## src/rtl/d_uncache_ctrl_pkg.sv

```systemverilog
// ---------------------------------------------------------------------------
// d_uncache_ctrl_pkg
// Shared memory-subsystem definitions for the uncached data-access path:
// access size codes, controller state encoding and the latched bus request.
// ---------------------------------------------------------------------------
package d_uncache_ctrl_pkg;

  // Access size codes, shared by the CPU side and the SRAM-like bus side.
  localparam logic [1:0] SIZE_B = 2'd0;
  localparam logic [1:0] SIZE_H = 2'd1;
  localparam logic [1:0] SIZE_W = 2'd2;

  typedef enum logic [1:0] {
    ST_IDLE = 2'd0,
    ST_REQ  = 2'd1,
    ST_RESP = 2'd2,
    ST_DONE = 2'd3
  } state_t;

  // One outstanding bus request; the bus side is driven only from this.
  typedef struct packed {
    logic        wr;
    logic [1:0]  size;
    logic [31:0] addr;
    logic [31:0] wdata;
    logic [3:0]  wstrb;
  } req_t;

endpackage

```

## src/rtl/d_uncache_ctrl.sv

```systemverilog
// ---------------------------------------------------------------------------
// d_uncache_ctrl
// Uncached data-access controller between the MEM stage and an SRAM-like bus.
// Stores are posted (the pipeline keeps running while they drain); loads
// stall the pipeline until the read data returns, which is then presented on
// cpu_rdata for exactly one unstalled DONE cycle. One transaction at a time.
//
// Ports
//   clk, rst            clock, synchronous active-high reset
//   cpu_en              MEM-stage uncached access valid
//   cpu_wen[3:0]        byte enables; nonzero = store, zero = load
//   cpu_size[1:0]       access size (SIZE_B / SIZE_H / SIZE_W)
//   cpu_paddr[31:0]     physical address
//   cpu_wdata[31:0]     lane-aligned store data
//   cpu_rdata[31:0]     raw load word, held until the next load completes
//   cpu_stall           freeze pipeline
//   bus_req             request valid (held until bus_addr_ok)
//   bus_wr              1 = write
//   bus_size[1:0]       access size
//   bus_addr[31:0]      physical address
//   bus_wdata[31:0]     write data
//   bus_wstrb[3:0]      byte strobes, zero on reads
//   bus_addr_ok         request accepted
//   bus_data_ok         read data valid / write complete
//   bus_rdata[31:0]     read data
// ---------------------------------------------------------------------------
module d_uncache_ctrl
  import d_uncache_ctrl_pkg::*;
(
  input  logic        clk,
  input  logic        rst,
  input  logic        cpu_en,
  input  logic [3:0]  cpu_wen,
  input  logic [1:0]  cpu_size,
  input  logic [31:0] cpu_paddr,
  input  logic [31:0] cpu_wdata,
  output logic [31:0] cpu_rdata,
  output logic        cpu_stall,
  output logic        bus_req,
  output logic        bus_wr,
  output logic [1:0]  bus_size,
  output logic [31:0] bus_addr,
  output logic [31:0] bus_wdata,
  output logic [3:0]  bus_wstrb,
  input  logic        bus_addr_ok,
  input  logic        bus_data_ok,
  input  logic [31:0] bus_rdata
);

  state_t      state;
  req_t        req;
  logic        req_valid;
  logic [31:0] rdata_q;
  logic        is_load;

  assign is_load = (cpu_wen == 4'b0000);

  // Stall covers a load being issued in IDLE and any access that arrives
  // while the bus is busy, so the next access waits for the previous one
  // to finish and bus order follows program order. DONE never stalls.
  // NOTE: every always_comb output gets a default first so no path through
  // the block leaves it unassigned and infers a latch.
  always_comb begin
    cpu_stall = 1'b0;
    if (cpu_en) begin
      unique case (state)
        ST_IDLE: cpu_stall = is_load;
        ST_REQ,
        ST_RESP: cpu_stall = 1'b1;
        default: cpu_stall = 1'b0;
      endcase
    end
  end

  // NOTE: all state here uses non-blocking assignments so every register
  // samples pre-edge values regardless of statement order.
  always_ff @(posedge clk) begin
    if (rst) begin
      // NOTE: the request register is reset as well because it drives the
      // bus pins directly; an abandoned transaction must leave no residue.
      state     <= ST_IDLE;
      req       <= '0;
      req_valid <= 1'b0;
      rdata_q   <= '0;
    end else begin
      unique case (state)
        ST_IDLE: begin
          if (cpu_en) begin
            req <= '{wr:    !is_load,
                     size:  cpu_size,
                     addr:  cpu_paddr,
                     wdata: cpu_wdata,
                     wstrb: cpu_wen};
            req_valid <= 1'b1;
            state     <= ST_REQ;
          end
        end
        ST_REQ: begin
          // A data_ok seen here belongs to nothing we issued; ignore it.
          if (bus_addr_ok) begin
            req_valid <= 1'b0;
            state     <= ST_RESP;
          end
        end
        ST_RESP: begin
          if (bus_data_ok) begin
            if (req.wr) begin
              state <= ST_IDLE;
            end else begin
              rdata_q <= bus_rdata;
              state   <= ST_DONE;
            end
          end
        end
        ST_DONE: begin
          // One unstalled cycle lets the pipeline consume the load result
          // without the still-asserted cpu_en re-issuing the same load.
          state <= ST_IDLE;
        end
        default: state <= ST_IDLE;
      endcase
    end
  end

  assign bus_req   = req_valid;
  assign bus_wr    = req.wr;
  assign bus_size  = req.size;
  assign bus_addr  = req.addr;
  assign bus_wdata = req.wdata;
  assign bus_wstrb = req.wstrb;
  assign cpu_rdata = rdata_q;

endmodule

```

## config.mk

```make
export PLATFORM = ihp-sg13g2
export DESIGN_NAME = d_uncache_ctrl
export DESIGN_NICKNAME = d
export VERILOG_FILES = /design/src/rtl/d_uncache_ctrl_pkg.sv /design/src/rtl/d_uncache_ctrl.sv
export SDC_FILE = /design/constraint.sdc
export NUM_CORES = 1
export LEC_CHECK = 0
export BUFFER_PORTS_ARGS = -buffer_cell sg13g2_buf_2
export CORE_MARGIN = 22
export CORE_UTILIZATION = 30
export DETAILED_ROUTE_END_ITERATION = 10
export PLACE_DENSITY = 0.57
export SETUP_SLACK_MARGIN = 0.3
export SYNTH_ARGS = -nofsm -noshare
export SYNTH_HDL_FRONTEND = slang
export SYNTH_SLANG_ARGS = --single-unit
export TNS_END_PERCENT = 20
```

## constraint.sdc

```tcl
create_clock -name clk -period 0.94 [get_ports clk]
set_clock_uncertainty 0.1 [all_clocks]
set_input_delay 0.141 -clock clk [delete_from_list [all_inputs] [get_ports clk]]
set_output_delay 0.141 -clock clk [all_outputs]
set_load 0.03 [all_outputs]
```

======== Word level (Yosys, flattened, before mapping) ========
Index checks and enable logic that the tools add are counted.
cells by class
  add/subtract/negate cells ............... 0
  multiply operators ...................... 0
  divide/modulo/power cells ............... 0
  magnitude comparators ................... 0
  eq/ne operators ......................... 6
  shifts and indexed selects .............. 0
  muxes and demuxes ....................... 10
  bitwise logic cells ..................... 1
  reduce and logical (&&, ||, !) cells .... 9
operator list
  kind                number
  $reduce_and 3->1    3
  $mux 2              4
  $pmux 2 s4          1
  $ne 2x2->1 const B  3
  $eq 2x2->1 const B  2
  $logic_not 4->1     1
  $pmux 1 s2          2
  $mux 1              3
  $eq 2x1->1 const B  1
  $logic_not 2->1     1
  $reduce_and 2->1    1
  $reduce_bool 2->1   1
  $reduce_or 2->1     1
  $logic_not 1->1     1
  $not 1->1           1
storage, ports and cells
  register bits ........................... 106
  bits in latches ......................... 0
  bits in writable memories ............... 0
  ROM bits ................................ 0
  input bits .............................. 107
  output and inout bits ................... 105
  word-level logic and storage cells ...... 34
  memories kept ........................... 0

======== Depth between registers and ports, before layout ========
Gate-level depths: netlist of run 1.
  depth in word-level cells ............... 4
  mapped depth ............................ 6

======== Worst setup path before layout of run 1 ========
Ideal clock, no wire load.
  kind .................................... register to output
  from .................................... register state[0]
  to ...................................... output cpu_stall
  arrival ................................. 770 ps
  path slack .............................. -71 ps
  stages on the path, launching flop included .. 7
  path buffers ............................ 3
  cells stage by stage .................... dfrbpq_1 > buf_8 > inv_1 > buf_4 > buf_2 > o21ai_1 > nor2_1
on the way
  word-level cells in the longest chain between the ends .. 4
  elaborated cells on any way between the ends .. 6
  those cells by class .................... eq/ne: 2; mux: 2; reduce/logical: 2
RTL lines
  item                                      line                   source
  start, declared                           d_uncache_ctrl.sv:50   state_t state;
  start signal, assigned                    d_uncache_ctrl.sv:81   state <= ST_IDLE;
  start signal, assigned                    d_uncache_ctrl.sv:95   state <= ST_REQ;
  start signal, assigned                    d_uncache_ctrl.sv:102  state <= ST_RESP;
  $eq 2x2->1 or $eq 2x1->1 (tied branches)  d_uncache_ctrl.sv:66   unique case (state)
  $reduce_or 2->1                           d_uncache_ctrl.sv:66
  $pmux 1 s2 (*)                            d_uncache_ctrl.sv:66
  $mux 1 (*)                                d_uncache_ctrl.sv:65   if (cpu_en) begin
  end, declared                             d_uncache_ctrl.sv:38   output logic cpu_stall,
Every way passes the cells marked *; elsewhere a longest branch is shown, timed or not.

======== Worst setup path after layout of run 1 ========
Same ends and word-level chain as after synthesis.

==> results of run 1 <==
[state kept, by name, summed over array words and instances (netlist names)]
signal / flops
bus_addr: 32
bus_req: 1
bus_size: 2
bus_wstrb: 4
cpu_rdata: 32
state: 2
bus_wr: 1
bus_wdata: 32
[power groups by stage]
stage          Sequential, mW  Clock [mW]  Combinational (mW)
6_report                 6.60        3.90                2.08
5_1_grt                  6.61        4.17                2.21
4_1_cts                  6.58        4.02                2.00
3_5_place_dp             6.54           0                1.46
3_3_place_gp             6.53           0                1.46
2_1_floorplan            6.73           0               0.616
[placed cells by master (no fill, tap or decap), types with 2 or more instances in the layout]
cell	count
buf_2	134
dfrbpq_1	10
dlygate4sd3_1	65
inv_1	8
a21oi_1	71
a21oi_2	2
nand3_1	71
o21ai_1	73
tiehi	106
buf_8	134
buf_4	12
mux2_1	32
buf_16	27
buf_1	37
nor2b_1	66
dfrbpq_2	96
nor2b_2	2
[path summary, 6_finish.rpt]
kind | startpoint | end | slack (ns) | cells after the start
max | state[0] | cpu_stall | -0.24 | 6
min reg2reg | bus_wdata[22] | bus_wdata[22] | 0.22 | 2
min | cpu_paddr[2] | bus_addr[2] | -0.07 | 3
max reg2reg | state[0] | bus_wdata[28] | -0.19 | 8
[critical path: stages, from the launching register on]
cell      delay, ns
dfrbpq_2       0.21
buf_8          0.09
inv_8          0.02
buf_8          0.06
o21ai_1        0.11
nor2_2         0.06
buf_8          0.09
[cell usage after synthesis]
| cell | number |
|---|---|
| a21o_1 | 1 |
| a21oi_1 | 73 |
| a22oi_1 | 1 |
| and2_2 | 1 |
| and3_1 | 1 |
| buf_1 | 11 |
| buf_16 | 3 |
| buf_2 | 20 |
| buf_4 | 8 |
| buf_8 | 12 |
| dfrbpq_1 | 106 |
| inv_1 | 3 |
| mux2_1 | 32 |
| nand2_1 | 2 |
| nand2b_1 | 2 |
| nand3_1 | 71 |
| nor2_1 | 2 |
| nor2b_1 | 67 |
| nor2b_2 | 1 |
| nor3_1 | 1 |
| nor4_1 | 1 |
| o21ai_1 | 73 |
| tiehi | 1 |
[repair_timing]
| item | in CTS | in global routing |
|---|---|---|
| hold buffers | 63 | 2 |
| setup buffers | 8 | 2 |
| hold endpoints to repair | 103 | 37 |
| gates resized for setup | 314 | 45 |
| endpoints found under the setup margin | 211 | 211 |
| pin swaps | 11 | 18 |
[layer usage]
layer	vias up	GRT usage (%)	wire, um
Metal2	2255	18.67	15060
Metal3	70	10.30	10100
Metal1	2620	-	-
Metal4	0	0.1468	484
Metal5	-	0	0
[cells by family after synthesis]
| group | synth area share, % |
|---|---|
| AO/OA/AOI/OAI | 14.50 |
| buffers and inverters | 8.743 |
| flip-flops | 55.86 |
| multiplexers | 6.245 |
| other | 0.07806 |
| AND/OR/NAND/NOR | 14.58 |
[metrics by stage]
stage / util, % / power (mW) / TNS [ns]
after floorplan: - / 7.349 / -1.668
after global placement: 40.97 / 7.993 / -11.44
after detailed placement: 40.99 / 8.000 / -14.14
after CTS: 53.53 / 12.60 / -13.22
after global routing: 54.41 / 13.00 / -19.65
final: 54.41 / 12.58 / -13.59
[area by class of cell]
type	count	area, um^2
fillers	1585	13930
clock buffers	17	749.3
repair buffers	392	6356
clock inverters	6	32.66
tie cells	106	769.3
inverters	3	29.03
multi-input cells	329	3319
flip-flops and latches	106	5367
==> results.py, run 1 <==
metrics = {
    "routing": {
        "drtAntennaViolNets": 0,
        "drt_iter0_drc": 193,
        "wl_um": 25640,
        "viasPerCell": 5.156,
        "detail_route.wl_per_cell_um": 26.73,
        "drt_drc_violations_left": 0,
        "dr.pass1.iters": 4,
        "vias": 4945,
    },
    "grt": {
        "grt_max_degree": 17,
        "grt_pass1_wl_um": 37860,
        "overflow": 0,
        "antenna_found_initial": 0,
        "grt.total_usage_pct": 7.034,
        "grt_pass1_vias": 5267,
    },
    "yosys": {
        "synth_area_per_cell_um2": 18.86,
        "synth_cell_types": 23,
        "syn-cell-area_um2": 9297,
        "synth_cells": 493,
        "synth_top_area_share_pct": 55.86,
        "synthTopCellsByArea": "dfrbpq_1 (56%), a21oi_1 (7.1%), o21ai_1 (7.1%)",
        "synth_warnings": 1,
        "yosysTopAreaCell": "dfrbpq_1",
        "ys_seq_area_share_pct": 55.86,
        "ys_seq_elements": 106,
    },
    "pwr": {
        "p_sw_mw": 2.342,
        "p_sw_share_pct": 18.62,
        "cellPowerDensity_nw_per_um2": 756.6,
        "ir_worst_vdd_mv": 8.121,
        "pwr-share-clk_pct": 31.0,
        "p_leak_nw": 1075,
        "internal_power_mw": 10.23,
        "p_comb_share_pct": 16.5,
        "p_seq_share_pct": 52.5,
    },
    "layout": {
        "area_growth_pct": 78.79,
        "nets": 1062,
        "diodes": 0,
        "stdcell_area_um2": 16620,
        "finalNonFillerCells": 959,
        "drive_gt1_share_pct": 43.07,
    },
    "critical_path": {
        "cp.arrival_ns": 0.94,
        "cp.required_ns": 0.70,
        "crit_fanout": 3,
        "critPathLaunchType": "flip-flop",
        "endpoint_kind": "output pin",
        "critPathKind": "flip-flop to output pin",
    },
    "sta": {
        "setup_ws_ns": -0.2361,
        "finalCritPeriodShare_pct": 125.1,
        "period_needed_ns": 1.176,
        "relSlewSlack_pct": 92.57,
        "clock.fmax_mhz": 850.3,
        "hold_violations": 11,
        "rsz0062_at_grt": "true",
        "final_max_slew_viol_count": 0,
        "tightest_slew_ns": 0.1862,
        "hold_slack_ns": -0.06618,
        "fanout_violations": 1,
        "final-setup-viol-count": 105,
    },
    "clock_tree": {
        "numCtsBuffers": 17,
        "path_clk_slew_ns": 0.03,
        "worstSkewPairLatency_ns": 0.30,
        "clk_path_buf_depth": 2,
        "tritoncts": "built",
        "htree_levels": 4,
        "cts.sinks": 106,
        "cts_root_buf": "buf_8",
    },
    "floorplan": {
        "die_area_um2": 48420,
        "tap_cells": 0,
        "start_util_pct": 30.43,
        "die_h_um": 220.0,
        "ioPinCount": 212,
        "core_um2": 30550,
        "num_rows": 46,
        "dieWidth_um": 220.0,
    },
    "run_status": {
        "outcome": "finished, violations left",
        "violations": "hold timing, fanout limit, setup timing",
    },
    "run": {
        "cap_viol_max_count": 0,
    },
    "place": {
        "placed_area_um2": 12520,
        "hpwl_um": 19480,
        "io_buffers": 211,
        "gp_congestion": 0.5569,
        "dp_worst_setup_slack_ns": -0.2716,
        "dp.cells": 861,
    },
    "worst_hold_path": {
        "hp-class": "primary input to flip-flop",
    },
}
(Power assumes the default switching activity.)
==> run 2, diff against run 1 <==
--- a/config.mk
+++ b/config.mk
@@ -6,9 +6,11 @@
 export NUM_CORES = 1
 export LEC_CHECK = 0
+export ABC_AREA = 1
 export BUFFER_PORTS_ARGS = -buffer_cell sg13g2_buf_2
 export CORE_MARGIN = 22
 export CORE_UTILIZATION = 30
 export DETAILED_ROUTE_END_ITERATION = 10
-export PLACE_DENSITY = 0.57
+export PLACE_DENSITY = 0.58
+export RECOVER_POWER = 50
 export SETUP_SLACK_MARGIN = 0.3
 export SYNTH_ARGS = -nofsm -noshare
--- a/constraint.sdc
+++ b/constraint.sdc
@@ -3,3 +3,3 @@
 set_input_delay 0.141 -clock clk [delete_from_list [all_inputs] [get_ports clk]]
 set_output_delay 0.141 -clock clk [all_outputs]
-set_load 0.03 [all_outputs]
+set_load 0.1 [all_outputs]
==> results.py, run 2 <==
metrics = {
    "sta": {
        "period_needed_ns": 1.148,
        "setup_ws_ns": -0.2077,
        "fanout_violations": 1,
        "tightest_slew_ns": 0.1727,
        "final-setup-viol-count": 102,
        "hold_slack_ns": -0.03068,
        "rsz0062_at_grt": "true",
        "finalCritPeriodShare_pct": 122.1,
        "final_max_slew_viol_count": 0,
        "hold_violations": 4,
        "clock.fmax_mhz": 871.3,
        "relSlewSlack_pct": 93.11,
    },
    "yosys": {
        "syn-cell-area_um2": 8324,
        "ys_seq_area_share_pct": 62.38,
        "synth_cell_types": 19,
        "yosysMostFrequentCell": "a21oi_1",
        "synthTopCellsByArea": "dfrbpq_1 (62%), a21oi_1 (12%), o21ai_1 (11%)",
        "synth_cells": 478,
        "synth_warnings": 1,
        "synth_area_per_cell_um2": 17.42,
        "synth_top_area_share_pct": 62.38,
        "ys_seq_elements": 106,
        "ys_top_cells_by_count": "a21oi_1 (107), dfrbpq_1 (106), o21ai_1 (105), inv_1 (104), buf_4 (18)",
        "synth-main-ff-cell": "dfrbpq_1",
        "yosysTopAreaCell": "dfrbpq_1",
    },
    "run_status": {
        "outcome": "finished, violations left",
        "violations": "hold timing, fanout limit, setup timing",
    },
    "clock_tree": {
        "path_clk_slew_ns": 0.03,
        "cts.sinks": 106,
        "cts-hold-fix-buffers": 100,
        "clk_path_buf_depth": 2,
        "cts_root_buf": "buf_8",
        "worstSkewPairLatency_ns": 0.30,
        "numCtsBuffers": 17,
        "htree_levels": 4,
        "tritoncts": "built",
    },
    "place": {
        "dp_worst_setup_slack_ns": -0.08021,
        "io_buffers": 211,
        "placed_area_um2": 11440,
        "gp_congestion": 0.6047,
        "dp.cells": 832,
        "hpwl_um": 17190,
    },
    "floorplan": {
        "tap_cells": 0,
        "start_util_pct": 30.84,
        "dieWidth_um": 210.6,
        "die_area_um2": 44340,
        "die_h_um": 210.6,
        "num_rows": 43,
        "core_um2": 26990,
        "ioPinCount": 212,
    },
    "critical_path": {
        "cp.arrival_ns": 0.91,
        "regToRegStartpoint": "state[1]",
        "reg2reg_to": "cpu_rdata[28]",
        "crit_fanout": 3,
        "endpoint_kind": "output pin",
        "regToRegSetupSlack_ns": -0.16,
        "cp.required_ns": 0.70,
        "critPathKind": "flip-flop to output pin",
        "critPathLaunchType": "flip-flop",
        "r2r_cells": 7,
    },
    "routing": {
        "dr.pass1.iters": 6,
        "detail_route.wl_per_cell_um": 26.39,
        "drt_drc_violations_left": 0,
        "viasPerCell": 4.941,
        "drt_iter0_drc": 238,
        "drtAntennaViolNets": 0,
        "wl_um": 25890,
        "vias": 4847,
    },
    "pwr": {
        "cellPowerDensity_nw_per_um2": 950.0,
        "totalPowerFinal_mw": 16.49,
        "ir_worst_vdd_mv": 7.735,
        "p_leak_nw": 849.7,
    },
    "grt": {
        "grt.total_usage_pct": 7.488,
        "grt_pass1_wl_um": 36740,
        "grt_pass1_vias": 4975,
        "antenna_found_initial": 0,
        "grt_max_degree": 17,
        "overflow": 0,
    },
    "layout": {
        "area_growth_pct": 108.5,
        "stdcell_area_um2": 17360,
        "seqCellArea_um2": 5256,
        "final_cell_mix": "buf_2 (122), inv_1 (109), tiehi (106), o21ai_1 (105), a21oi_1 (102)",
        "nets": 1075,
        "num-fill-cells": 1208,
        "diodes": 0,
        "final_common_cell": "buf_2",
        "multi_input_area_um2": 2136,
        "drive_gt1_share_pct": 34.45,
        "finalNonFillerCells": 981,
    },
    "worst_hold_path": {
        "whs_endpoint": "bus_wstrb[3]",
        "hp-start": "cpu_wen[3]",
        "hp-class": "primary input to flip-flop",
        "min_path_cells": 3,
    },
    "run": {
        "cap_viol_max_count": 0,
    },
}
[run 2: layer usage]
| layer | up-vias | global-route usage (%) | wire length [um] |
|---|---|---|---|
| Metal3 | 111 | 11.06 | 10380 |
| Metal5 | - | 0 | 0 |
| Metal2 | 2204 | 19.65 | 14800 |
| Metal4 | 0 | 0.2594 | 710 |
| Metal1 | 2532 | - | - |
[run 2: cell type report]
| class | count | area share, % |
|---|---|---|
| repair buffers | 400 | 44.66 |
| flip-flops and latches | 106 | 30.28 |
| multi-input cells | 231 | 12.30 |
| clock buffers | 26 | 4.694 |
| tie cells | 106 | 4.432 |
| inverters | 106 | 3.439 |
| clock inverters | 6 | 0.1882 |
[run 2: worst max-delay path by stage]
stage	startpoint	to	slack [ns]	cells after the start
final	state[1]	cpu_stall	-0.21	5
after global routing	state[1]	cpu_stall	-0.26	5
after CTS	state[0]	cpu_stall	-0.23	5
after detailed placement	state[1]	cpu_rdata[4]	-0.08	7
after global placement	state[1]	cpu_rdata[9]	-0.06	7
after floorplan	bus_wr	cpu_rdata[10]	-0.06	6
[run 2: stage by stage]
step	hold slack, ns	TNS (ns)	utilization, %
final	-0.03068	-7.329	64.30
after global routing	-0.03648	-12.75	64.30
after CTS	-0.04523	-3.885	60.99
after detailed placement	0.1765	-4.520	42.36
after global placement	0.1741	-2.366	42.36
after floorplan	0.09368	-1.797	-
[run 2: timing repair]
action	CTS	global route
pin swaps	14	22
setup buffers	11	6
endpoints found under the hold margin	104	4
endpoints found under the setup margin	211	211
resized for setup	292	114
[run 2: logic make-up after synthesis]
family,synth area share [%]
simple gates,2.049
compound gates,23.10
buf+inv,12.38
flops,62.38
other cells,0.08718
[run 2: worst max-delay path, stage by stage, from the launching register on]
cell	delay, ns
dfrbpq_2	0.21
inv_4	0.04
buf_8	0.07
o21ai_1	0.11
a21oi_2	0.07
buf_16	0.11
[run 2: report_power, final]
group          switching (mW)  internal (mW)
Clock                    1.36           2.67
Sequential              0.369           6.83
Combinational            2.71           2.54
